==> src/rtl/simple_proc_arbiter_if.sv <==
`default_nettype none
//==========================================================================
// simple_proc_arbiter_if : requester, processor and response bundle | rev 1.0
//==========================================================================
interface simple_proc_arbiter_if #(
    parameter int NREQ  = 4,
    parameter int WIDTH = 32
);
    localparam int IDW = $clog2(NREQ);

    logic [NREQ-1:0]       req_valid;
    logic [NREQ*WIDTH-1:0] req_data;
    logic [NREQ-1:0]       req_ready;
    logic [WIDTH-1:0]      proc_data_in;
    logic [WIDTH-1:0]      proc_data_out;
    logic                  rsp_valid;
    logic [IDW-1:0]        rsp_id;
    logic [WIDTH-1:0]      rsp_data;
    logic                  rsp_ready;
    logic                  busy;

    modport slave (
        input  req_valid, req_data, proc_data_out, rsp_ready,
        output req_ready, proc_data_in, rsp_valid, rsp_id, rsp_data, busy
    );

    modport master (
        output req_valid, req_data, proc_data_out, rsp_ready,
        input  req_ready, proc_data_in, rsp_valid, rsp_id, rsp_data, busy
    );
endinterface
`default_nettype wire

==> src/rtl/simple_proc_arbiter.sv <==
`default_nettype none
//==========================================================================
// simple_proc_arbiter : round-robin sharing of one processor datapath | rev 1.0
//==========================================================================
module simple_proc_arbiter #(
    parameter int NREQ    = 4,
    parameter int WIDTH   = 32,
    parameter int LATENCY = 2
) (
    input  wire logic            clk,
    input  wire logic            rst,
    simple_proc_arbiter_if.slave bus
);
    localparam int IDW = $clog2(NREQ);
    localparam int CW  = $clog2(LATENCY + 1);

    typedef enum logic [1:0] {
        IDLE = 2'd0,
        WAIT = 2'd1,
        RESP = 2'd2
    } state_t;

    state_t           state_q;
    logic [IDW-1:0]   ptr_q;
    logic [IDW-1:0]   id_q;
    logic [CW-1:0]    cnt_q;
    logic [WIDTH-1:0] proc_data_q;
    logic             rsp_valid_q;
    logic [IDW-1:0]   rsp_id_q;
    logic [WIDTH-1:0] rsp_data_q;

    logic             gnt_found_d;
    logic [IDW-1:0]   gnt_idx_d;
    logic [NREQ-1:0]  gnt_onehot_d;
    logic [IDW-1:0]   ptr_d;

    // Descending scan so the candidate closest to ptr_q is the last writer.
    always_comb begin
        gnt_found_d  = 1'b0;
        gnt_idx_d    = '0;
        gnt_onehot_d = '0;
        for (int k = NREQ - 1; k >= 0; k--) begin
            if (bus.req_valid[(int'(ptr_q) + k) % NREQ]) begin
                gnt_found_d = 1'b1;
                gnt_idx_d   = IDW'((int'(ptr_q) + k) % NREQ);
            end
        end
        if (gnt_found_d) begin
            gnt_onehot_d[gnt_idx_d] = 1'b1;
        end
        ptr_d = (gnt_idx_d == IDW'(NREQ - 1)) ? '0 : gnt_idx_d + IDW'(1);
    end

    always_ff @(posedge clk or negedge rst) begin
        if (!rst) begin
            state_q     <= IDLE;
            ptr_q       <= '0;
            id_q        <= '0;
            cnt_q       <= '0;
            proc_data_q <= '0;
            rsp_valid_q <= 1'b0;
            rsp_id_q    <= '0;
            rsp_data_q  <= '0;
        end else begin
            case (state_q)
                IDLE: begin
                    if (gnt_found_d) begin
                        proc_data_q <= bus.req_data[gnt_idx_d*WIDTH +: WIDTH];
                        id_q        <= gnt_idx_d;
                        ptr_q       <= ptr_d;
                        cnt_q       <= CW'(LATENCY);
                        state_q     <= WAIT;
                    end
                end
                WAIT: begin
                    cnt_q <= cnt_q - CW'(1);
                    if (cnt_q == CW'(1)) begin
                        rsp_data_q  <= bus.proc_data_out;
                        rsp_id_q    <= id_q;
                        rsp_valid_q <= 1'b1;
                        state_q     <= RESP;
                    end
                end
                RESP: begin
                    if (bus.rsp_ready) begin
                        rsp_valid_q <= 1'b0;
                        state_q     <= IDLE;
                    end
                end
                default: state_q <= IDLE;
            endcase
        end
    end

    // Grant is masked while reset is held so no requester sees a ready.
    assign bus.req_ready    = (rst && state_q == IDLE) ? gnt_onehot_d : '0;
    assign bus.busy         = (state_q != IDLE);
    assign bus.proc_data_in = proc_data_q;
    assign bus.rsp_valid    = rsp_valid_q;
    assign bus.rsp_id       = rsp_id_q;
    assign bus.rsp_data     = rsp_data_q;
endmodule
`default_nettype wire
==> src/flat_wrapper.sv <==
// flat-port wrapper written by rule: the top's interface ports become plain ports
module simple_proc_arbiter_flat 
#(
    parameter int NREQ    = 4,
    parameter int WIDTH   = 32,
    parameter int LATENCY = 2
)
  (clk, rst, bus_req_valid, bus_req_data, bus_proc_data_out, bus_rsp_ready, bus_req_ready, bus_proc_data_in, bus_rsp_valid, bus_rsp_id, bus_rsp_data, bus_busy);
  simple_proc_arbiter_if #(.NREQ(NREQ), .WIDTH(WIDTH)) bus_i ();
  input  wire logic clk;
  input  wire logic rst;
  input wire logic [$bits(bus_i.req_valid)-1:0] bus_req_valid;
  input wire logic [$bits(bus_i.req_data)-1:0] bus_req_data;
  input wire logic [$bits(bus_i.proc_data_out)-1:0] bus_proc_data_out;
  input wire logic [$bits(bus_i.rsp_ready)-1:0] bus_rsp_ready;
  output wire logic [$bits(bus_i.req_ready)-1:0] bus_req_ready;
  output wire logic [$bits(bus_i.proc_data_in)-1:0] bus_proc_data_in;
  output wire logic [$bits(bus_i.rsp_valid)-1:0] bus_rsp_valid;
  output wire logic [$bits(bus_i.rsp_id)-1:0] bus_rsp_id;
  output wire logic [$bits(bus_i.rsp_data)-1:0] bus_rsp_data;
  output wire logic [$bits(bus_i.busy)-1:0] bus_busy;
  assign bus_i.req_valid = bus_req_valid;
  assign bus_i.req_data = bus_req_data;
  assign bus_i.proc_data_out = bus_proc_data_out;
  assign bus_i.rsp_ready = bus_rsp_ready;
  assign bus_req_ready = bus_i.req_ready;
  assign bus_proc_data_in = bus_i.proc_data_in;
  assign bus_rsp_valid = bus_i.rsp_valid;
  assign bus_rsp_id = bus_i.rsp_id;
  assign bus_rsp_data = bus_i.rsp_data;
  assign bus_busy = bus_i.busy;
  simple_proc_arbiter #(.NREQ(NREQ), .WIDTH(WIDTH), .LATENCY(LATENCY)) u_core (.clk(clk), .rst(rst), .bus(bus_i));
endmodule
==> config.mk <==
export PLATFORM = asap7
export DESIGN_NAME = simple_proc_arbiter_flat
export DESIGN_NICKNAME = d
export VERILOG_FILES = /design/src/rtl/simple_proc_arbiter_if.sv /design/src/rtl/simple_proc_arbiter.sv /design/src/flat_wrapper.sv
export SDC_FILE = /design/constraint.sdc
export NUM_CORES = 1
export LEC_CHECK = 0
export ABC_CLOCK_PERIOD_IN_PS = 330
export BUFFER_PORTS_ARGS = -buffer_cell BUFx3_ASAP7_75t_R
export CAP_MARGIN = 10
export CELL_PAD_IN_SITES_DETAIL_PLACEMENT = 0
export CELL_PAD_IN_SITES_GLOBAL_PLACEMENT = 1
export CORE_ASPECT_RATIO = 0.9
export CORE_MARGIN = 1
export CORE_UTILIZATION = 36
export CORNER = TC
export DETAILED_ROUTE_END_ITERATION = 10
export PLACE_DENSITY = 0.93
export SLEW_MARGIN = 30
export SYNTH_ARGS = -nofsm -noshare
export SYNTH_HDL_FRONTEND = slang
export SYNTH_SLANG_ARGS = --single-unit
export TNS_END_PERCENT = 5
==> constraint.sdc <==
# times in ps, capacitances in fF
create_clock -name clk -period 330 [get_ports clk]
set_input_delay 66 -clock clk [delete_from_list [all_inputs] [get_ports clk]]
set_output_delay 66 -clock clk [all_outputs]
set_load 2 [all_outputs]
==> asap7_excerpts/config.mk <==
# Some lines of asap7/config.mk
# The design's config.mk overrides what is set with ?=.
export DONT_USE_CELLS          = *x1p*_ASAP7* *xp*_ASAP7*
export DONT_USE_CELLS          += SDF* ICG*
export MIN_ROUTING_LAYER       ?= M2
export MIN_CLK_ROUTING_LAYER   ?= M4
export MAX_ROUTING_LAYER       ?= M7
==> asap7_excerpts/tech.lef <==
# Some lines of asap7/lef/asap7_tech_1x_201209.lef
LAYER M2
  TYPE ROUTING ;
  DIRECTION HORIZONTAL ;
  WIDTH 0.018 ;
  PITCH 0.045 0.036 ;
END M2
LAYER M3
  TYPE ROUTING ;
  DIRECTION VERTICAL ;
  PITCH 0.036 ;
  WIDTH 0.018 ;
END M3
LAYER M4
  TYPE ROUTING ;
  DIRECTION HORIZONTAL ;
  PITCH 0.048 ;
  WIDTH 0.024 ;
END M4
LAYER M5
  TYPE ROUTING ;
  DIRECTION VERTICAL ;
  PITCH 0.048 ;
  WIDTH 0.024 ;
END M5
LAYER M6
  TYPE ROUTING ;
  DIRECTION HORIZONTAL ;
  PITCH 0.064 ;
  WIDTH 0.032 ;
END M6
LAYER M7
  TYPE ROUTING ;
  DIRECTION VERTICAL ;
  PITCH 0.064 ;
  WIDTH 0.032 ;
  TYPE ROUTING ;
  DIRECTION VERTICAL ;
END M7
# Some lines of asap7/lef/asap7sc7p5t_28_R_1x_220121a.lef
SITE asap7sc7p5t
  CLASS CORE ;
  SIZE 0.054 BY 0.270 ;
END asap7sc7p5t
==> asap7_excerpts/setRC.tcl <==
# Some lines of asap7/setRC.tcl
# Resistance in kohm and capacitance in fF, per um of wire. Final timing uses extracted values instead.
set_layer_rc -layer M2 -resistance 4.62311E-02 -capacitance 1.84542E-01
set_layer_rc -layer M3 -resistance 3.63251E-02 -capacitance 1.53955E-01
set_layer_rc -layer M4 -resistance 2.03083E-02 -capacitance 1.89434E-01
set_layer_rc -layer M5 -resistance 1.93005E-02 -capacitance 1.71593E-01
set_layer_rc -layer M6 -resistance 1.18619E-02 -capacitance 1.76146E-01
set_layer_rc -layer M7 -resistance 1.25311E-02 -capacitance 1.47030E-01
set_wire_rc -signal -resistance 3.23151E-02 -capacitance 1.73323E-01
set_wire_rc -clock -resistance 5.13971E-02 -capacitance 1.44549E-01
==> asap7_excerpts/cells.lib <==
/* Parts of the Liberty data used for synthesis and timing (excerpt, values as in the source).
   Cells: for some kinds of gate, the type with the most total area after synthesis. It also covers
   part of the worst setup path after layout. Some of that path's arcs have their delay table, with
   only the index points near the path's slews and loads. Units and nominal conditions, the same in
   each file, are given once. Everything else is left out. */
/* asap7/lib/NLDM/asap7sc7p5t_AO_RVT_TT_nldm_211120.lib.gz */
library (asap7sc7p5t_AO_RVT_TT_nldm_211120) {
  delay_model : table_lookup;
  capacitive_load_unit (1,ff);
  leakage_power_unit : "1pW";
  time_unit : "1ps";
  voltage_unit : "1V";
  nom_temperature : 25;
  nom_voltage : 0.7;
  operating_conditions (PVT_0P7V_25C) {
    process : 1;
    temperature : 25;
    voltage : 0.7;
  }
  lu_table_template (delay_template_7x7_x1) {
    variable_1 : input_net_transition;
    variable_2 : total_output_net_capacitance;
  }
  cell (AO21x1_ASAP7_75t_R) {
    area : 0.08748;
    pin (Y) {
      direction : output;
      function : "(A1 * A2) + (B)";
      max_capacitance : 46.08;
      timing () {
        related_pin : "A1";
        timing_sense : positive_unate;
        timing_type : combinational;
        cell_fall (delay_template_7x7_x1) {
          index_1 ("20, 40");
          index_2 ("0.72, 1.44, 2.88");
          values ( \
            "24.4273, 27.4572, 32.7291", \
            "29.9196, 33.0527, 38.3962" \
          );
        }
      }
    }
    pin (A1) {
      direction : input;
      capacitance : 0.556025;
    }
    pin (A2) {
      direction : input;
      capacitance : 0.57002;
    }
    pin (B) {
      direction : input;
      capacitance : 0.570737;
    }
  }
  cell (AO221x1_ASAP7_75t_R) {
    area : 0.1458;
    leakage_power () {
      value : 116.07;
    }
    pin (Y) {
      direction : output;
      function : "(A1 * A2) + (B1 * B2) + (C)";
      max_capacitance : 46.08;
    }
    pin (A1) {
      direction : input;
      capacitance : 0.47191;
    }
    pin (A2) {
      direction : input;
      capacitance : 0.437606;
    }
    pin (B1) {
      direction : input;
      capacitance : 0.517836;
    }
    pin (B2) {
      direction : input;
      capacitance : 0.484954;
    }
    pin (C) {
      direction : input;
      capacitance : 0.481658;
    }
  }
}
/* asap7/lib/NLDM/asap7sc7p5t_INVBUF_RVT_TT_nldm_220122.lib.gz */
library (asap7sc7p5t_INVBUF_RVT_TT_nldm_211120) {
  lu_table_template (delay_template_7x7_x1) {
    variable_1 : input_net_transition;
    variable_2 : total_output_net_capacitance;
  }
  cell (BUFx3_ASAP7_75t_R) {
    area : 0.08748;
    pin (Y) {
      direction : output;
      function : "A";
      max_capacitance : 92.16;
      timing () {
        related_pin : "A";
        timing_sense : positive_unate;
        timing_type : combinational;
        cell_rise (delay_template_7x7_x1) {
          index_1 ("5, 10, 20");
          index_2 ("1.44, 2.88");
          values ( \
            "15.3359, 17.743", \
            "17.108, 19.5031", \
            "20.3993, 22.7706" \
          );
        }
      }
    }
    pin (A) {
      direction : input;
      capacitance : 0.62959;
    }
  }
  cell (INVx1_ASAP7_75t_R) {
    area : 0.04374;
    leakage_power () {
      value : 51.1588;
    }
    pin (Y) {
      direction : output;
      function : "!A";
      max_capacitance : 46.08;
      timing () {
        related_pin : "A";
        timing_sense : negative_unate;
        timing_type : combinational;
        cell_fall (delay_template_7x7_x1) {
          index_1 ("20, 40");
          index_2 ("1.44, 2.88, 5.76");
          values ( \
            "13.3743, 18.4017, 27.697", \
            "17.8226, 24.5832, 35.049" \
          );
        }
      }
    }
    pin (A) {
      direction : input;
      capacitance : 0.619928;
    }
  }
}
/* asap7/lib/NLDM/asap7sc7p5t_SEQ_RVT_TT_nldm_220123.lib */
library (asap7sc7p5t_SEQ_RVT_TT_nldm_220123) {
  lu_table_template (delay_template_7x7) {
    variable_1 : input_net_transition;
    variable_2 : total_output_net_capacitance;
  }
  cell (DFFASRHQNx1_ASAP7_75t_R) {
    area : 0.37908;
    leakage_power () {
      value : 288.555;
    }
    pin (QN) {
      direction : output;
      function : "IQN";
      max_capacitance : 46.08;
      timing () {
        related_pin : "CLK";
        timing_sense : non_unate;
        timing_type : rising_edge;
        cell_rise (delay_template_7x7) {
          index_1 ("20, 40, 80");
          index_2 ("1.44, 2.88");
          values ( \
            "61.5683, 70.0939", \
            "67.1315, 75.668", \
            "75.034, 83.5705" \
          );
        }
      }
    }
    pin (CLK) {
      direction : input;
      capacitance : 0.462899;
    }
    pin (D) {
      direction : input;
      capacitance : 0.561679;
    }
    pin (RESETN) {
      direction : input;
      capacitance : 0.73979;
    }
    pin (SETN) {
      direction : input;
      capacitance : 1.07945;
    }
    ff (IQN,IQNN) {
      clear : "!SETN";
      clocked_on : "CLK";
      next_state : "!D";
      preset : "!RESETN";
    }
  }
}
/* asap7/lib/NLDM/asap7sc7p5t_SIMPLE_RVT_TT_nldm_211120.lib.gz */
library (asap7sc7p5t_SIMPLE_RVT_TT_nldm_211120) {
  lu_table_template (delay_template_7x7_x1) {
    variable_1 : input_net_transition;
    variable_2 : total_output_net_capacitance;
  }
  cell (AND3x1_ASAP7_75t_R) {
    area : 0.08748;
    pin (Y) {
      direction : output;
      function : "(A * B * C)";
      max_capacitance : 46.08;
      timing () {
        related_pin : "C";
        timing_sense : positive_unate;
        timing_type : combinational;
        cell_rise (delay_template_7x7_x1) {
          index_1 ("5, 10, 20");
          index_2 ("0.72, 1.44, 2.88");
          values ( \
            "23.3016, 27.0503, 33.5195", \
            "24.2844, 28.0267, 34.4878", \
            "26.0358, 29.7683, 36.2138" \
          );
        }
      }
    }
    pin (A) {
      direction : input;
      capacitance : 0.589755;
    }
    pin (B) {
      direction : input;
      capacitance : 0.553015;
    }
    pin (C) {
      direction : input;
      capacitance : 0.55229;
    }
  }
  cell (AND4x1_ASAP7_75t_R) {
    area : 0.10206;
    leakage_power () {
      value : 92.1278;
    }
    pin (Y) {
      direction : output;
      function : "(A * B * C * D)";
      max_capacitance : 46.08;
    }
    pin (A) {
      direction : input;
      capacitance : 0.59462;
    }
    pin (B) {
      direction : input;
      capacitance : 0.552521;
    }
    pin (C) {
      direction : input;
      capacitance : 0.549304;
    }
    pin (D) {
      direction : input;
      capacitance : 0.567779;
    }
  }
  cell (NOR2x1_ASAP7_75t_R) {
    area : 0.08748;
    pin (Y) {
      direction : output;
      function : "(!A * !B)";
      max_capacitance : 46.08;
      timing () {
        related_pin : "A";
        timing_sense : negative_unate;
        timing_type : combinational;
        cell_rise (delay_template_7x7_x1) {
          index_1 ("20, 40, 80");
          index_2 ("0.72, 1.44, 2.88");
          values ( \
            "13.4771, 16.6966, 22.4117", \
            "16.7342, 20.6124, 27.3509", \
            "20.8504, 25.9927, 34.468" \
          );
        }
      }
    }
    pin (A) {
      direction : input;
      capacitance : 1.00136;
    }
    pin (B) {
      direction : input;
      capacitance : 1.01718;
    }
  }
}
### Use of the excerpt's cells after synthesis

Instances and area:

| cell | count | total area (um^2) |
|---|---|---|
| DFFASRHQNx1 | 75 | 28.431 |
| AND4x1 | 67 | 6.838 |
| AO221x1 | 33 | 4.811 |
| AO21x1 | 39 | 3.412 |
| INVx1 | 77 | 3.368 |
| NOR2x1 | 6 | 0.525 |
| AND3x1 | 4 | 0.350 |
| other types (16) | 169 | 15.134 |
| total | 470 | 62.869 |

### Slew, load and delay along the final worst setup path

With extracted wires. A load is pins plus wire; the timer also models wire resistance, so a delay can differ from the table's value at that load.

| start of the path | value |
|---|---|
| path type | register -> output |
| launch clock arrival | 62.6 ps |

Arc by arc:

| cell | timing arc | edges | input wire delay (ps) | slew at the input (ps) | fanout | load capacitance (fF) | cell delay (ps) | output arrival (ps) |
|---|---|---|---|---|---|---|---|---|
| DFFASRHQNx1 | CLK -> QN | rise -> rise | 0.0 | 23.1 | 4 | 2.74 | 70.0 | 132.5 |
| INVx1 | A -> Y | rise -> fall | 0.4 | 38.6 | 4 | 3.43 | 25.9 | 158.9 |
| AO21x1 | A1 -> Y | fall -> fall | 0.3 | 31.8 | 2 | 1.48 | 30.9 | 190.0 |
| AO221x1 | A2 -> Y | fall -> fall | 0.1 | 15.4 | 3 | 2.40 | 39.4 | 229.5 |
| NOR2x1 | A -> Y | fall -> rise | 0.2 | 24.2 | 1 | 0.61 | 13.6 | 243.3 |
| AND3x1 | C -> Y | rise -> rise | 0.0 | 12.9 | 1 | 0.76 | 25.0 | 268.4 |
| BUFx3 | A -> Y | rise -> rise | 0.1 | 13.4 | 1 | 2.20 | 19.4 | 287.8 |

| at the end point | value |
|---|---|
| arrival time | 288.1 ps |
| required time | 264.0 ps |
| path slack | -24.1 ps |

==> key figures <==
STA
  – RSZ-0062 raised after global routing: true
  – Relative slew slack: 0.501
  – Worst Clk Skew: 3.83 ps
  – Hold Fails Final Rpt: 0
  – Hold slack: 21.4 ps
  – Fin. max-slew vios: 0
  – Tightest Pin Transition: 160 ps
  – Final min period: 354 ps
  – Final Setup Violations: 4
  – Fmax: 2.82 GHz
  – Final period utilization: 1.07
  – Final WS setup: -24.1 ps

Global route
  – Total GRT Usage: 0.0985
  – GRT overflow: 0
  – Vias in the first global route: 5586
  – Largest net degree at the start of global routing: 51
  – Global-route wire length before repair: 2.85 mm

Hold path
  – Hold Crit Depth: 3
  – Worst Hold End: u_core.state_q[1]
  – Hold_sp: bus_rsp_ready
  – Worst min path class: in2reg

Yosys
  – Compound-Gate Fraction of Synth Area: 0.167
  – Simple-Gate Fraction of Synth Area: 0.277
  – Synthesized area per cell: 0.134 sq um
  – XOR/XNOR Fraction of Synth Area: 0
  – Asr flop ratio synth: 1.00
  – Largest cells by area after synthesis: DFFASRHQNx1 (45%), AND4x1 (11%), AND2x2 (9.3%), AO221x1 (7.7%), AO21x1 (5.4%)
  – Post-synthesis sequential area ratio: 0.452
  – Post-synth top area cell: DFFASRHQNx1
  – Yosys reg bits: 75
  – Synth Flop Type: DFFASRHQNx1
  – Largest family of logic cells by synthesized area: simple AND/OR/NAND/NOR gates
  – Count of different cell masters after synthesis: 23
  – Synth warn: 1
  – Netlist Area Pre-Place: 62.9 sq um
  – Number of cells produced by synthesis: 470
  – Adder-cell share of the synthesized area: 0
  – Post-synth top area share: 0.452

Route
  – Initial DRT Pass Iterations: 4
  – Top layer in use: M5
  – DRT antenna net count: 0
  – M4 wire len: 221 um
  – Vias: 5832
  – Vias/cell: 6.67
  – Initial detailed-routing violation count: 195
  – WL per Instance: 2.17 um
  – Final WL: 1.90 mm
  – M2 Wirelength: 641 um
  – WL M3: 794 um
  – Drc violations: 0

Worst setup path
  – Worst EP arrival: 288 ps
  – R2r endpoint: u_core.bus.proc_data_in[0]
  – Reg2reg start: u_core.ptr_q[1]
  – Max Fanout on Critical Path: 4
  – Endpoint class of the critical path: output pin
  – Register-to-register setup slack: 23 ps
  – Cells on worst reg2reg path: 6
  – Critical path data required time: 264 ps
  – CP startpoint kind: register
  – CP Class: reg2out

Power
  – VDD IR max: 3.79 mV
  – Lkg Pwr: 70.8 nW
  – PD cells: 17900 mW/mm^2

Finish
  – Synth-to-layout area growth: 43.6%
  – Layout fillers: 942
  – Fraction of layout cells with a size suffix above 1: 0.458
  – Fin nets: 944
  – Ant. Diodes: 0
  – Fin cells: 874

Place
  – Pre-CTS setup slack: 25.5 ps
  – Post-DP HPWL: 1.41 mm
  – GPL Wtd Cong: 0.576
  – Placed cell count: 854
  – Port Buffers: 238

Die
  – CORE AREA: 172 sq um
  – Die height: 14.5 um
  – Ports: 239
  – Initial Utilization: 0.365
  – Die ar.: 232 sq um
  – Standard-cell row count: 46
  – Die W: 15.9 um

CTS
  – Worst-case clock buffer depth: 2
  – CTS H-tree depth: 3
  – CTS sink cnt: 75
  – Clock latency on the worst-skew pair: 63 ps
  – Number of CTS-inserted buffers: 9
  – Clock Pin Slew Worst Setup and Hold Paths: 24 ps
  – CTS tree: built
  – Clock root cell: BUFx4

Flow run
  – Max-cap violations: 0

Outcome
  – Outcome: finished, violations left
  – Failing checks: negative setup slack
==> where the power goes <==
part | switching, mW | internal (mW) | total [mW] | leakage [nW]
sequential | 0.0464 | 0.444 | 0.490 | 12.7
combinational | 0.460 | 0.496 | 0.955 | 56.1
clock | 0.0960 | 0.0751 | 0.171 | 1.89
==> worst max path at each step <==
| stage | startpoint | endpoint | slack, ps |
|---|---|---|---|
| floorplan | u_core.ptr_q[1] | bus_req_ready[1] | 3 |
| global placement | bus_req_valid[0] | u_core.bus.proc_data_in[0] | 26 |
| detailed placement | bus_req_valid[0] | u_core.bus.proc_data_in[0] | 25 |
| CTS | u_core.ptr_q[1] | bus_req_ready[1] | -25 |
| global route | u_core.ptr_q[1] | bus_req_ready[1] | -39 |
| finish | u_core.ptr_q[1] | bus_req_ready[1] | -24 |
==> kinds of logic (layout without fill, tap and decap cells) <==
logic type / count (synthesis) / count (layout)
simple gates: 187 / 187
other cells: 1 / 75
compound gates: 91 / 91
flops: 75 / 75
buf+inv: 116 / 354
==> flip-flops by register name, indices dropped and copies added (netlist names) <==
signal                   cells
u_core.id_q                  2
u_core.bus.rsp_valid         1
u_core.bus.proc_data_in     32
u_core.cnt_q                 2
u_core.state_q               2
u_core.ptr_q                 2
u_core.bus.rsp_id            2
u_core.bus.rsp_data         32
==> critical path: stages (launching register included) <==
cell         delay (ps)
DFFASRHQNx1          70
INVx1                26
AO21x1               31
AO221x1              39
NOR2x1               14
AND3x1               25
BUFx3                19
==> cells in the mapped netlist, types with 2 or more instances <==
cell,n
OAI21x1,2
DFFASRHQNx1,75
INVx1,77
NOR2x1,6
AO221x1,33
OA211x2,3
BUFx6f,4
NAND2x1,5
AND2x2,67
OA21x2,9
OR3x1,36
AND3x1,4
AO21x1,39
AND4x1,67
BUFx2,35
==> layer usage <==
metal	global-route usage	vias up
M1	-	2177
M2	0.211	2966
M3	0.175	484
M4	0.0322	205
M5	0.0713	0
M6	0	0
M7	0	-
==> cells in the final DEF, fill, tap and decap left out, types with 33 or more instances in the layout <==
master | netlist | routed
AND2x2 | 67 | 67
BUFx3 | 0 | 256
AO221x1 | 33 | 33
TIEHIx1 | 1 | 75
DFFASRHQNx1 | 75 | 75
AND4x1 | 67 | 67
AO21x1 | 39 | 39
INVx1 | 77 | 77
OR3x1 | 36 | 36
==> layout make-up <==
type / count / area [sq um] / area share
Clock inverter: 3 / 0.262 / 0.00291
Tap cell: 92 / 2.68 / 0.0297
Inverter: 77 / 3.37 / 0.0373
Timing Repair Buffer: 261 / 23.1 / 0.255
Multi-Input combinational cell: 278 / 27.9 / 0.309
Clock buffer: 13 / 1.34 / 0.0149
Tie cell: 75 / 3.28 / 0.0363
Sequential cell: 75 / 28.4 / 0.315
==> repair_timing <==
action,4_1_cts,5_1_grt
setup buffers,3,0
pin swaps,4,0
resized for setup,1,0
cloned,0,0
endpoints found under the setup margin,4,4
hold endpoints to repair,4,0
hold buffers,1,0
==> per-stage QoR <==
stage               setup TNS, ps  utilization  total power, mW  cell area [sq um]
detailed placement              0        0.512             1.45               88.3
floorplan                       0            -             1.16               66.1
finish                      -65.1        0.524             1.62               90.3
global placement                0        0.512             1.44               88.3
global route                 -125        0.524             1.68               90.3
CTS                         -72.3        0.524             1.62               90.3
(Power assumes the default switching activity.)
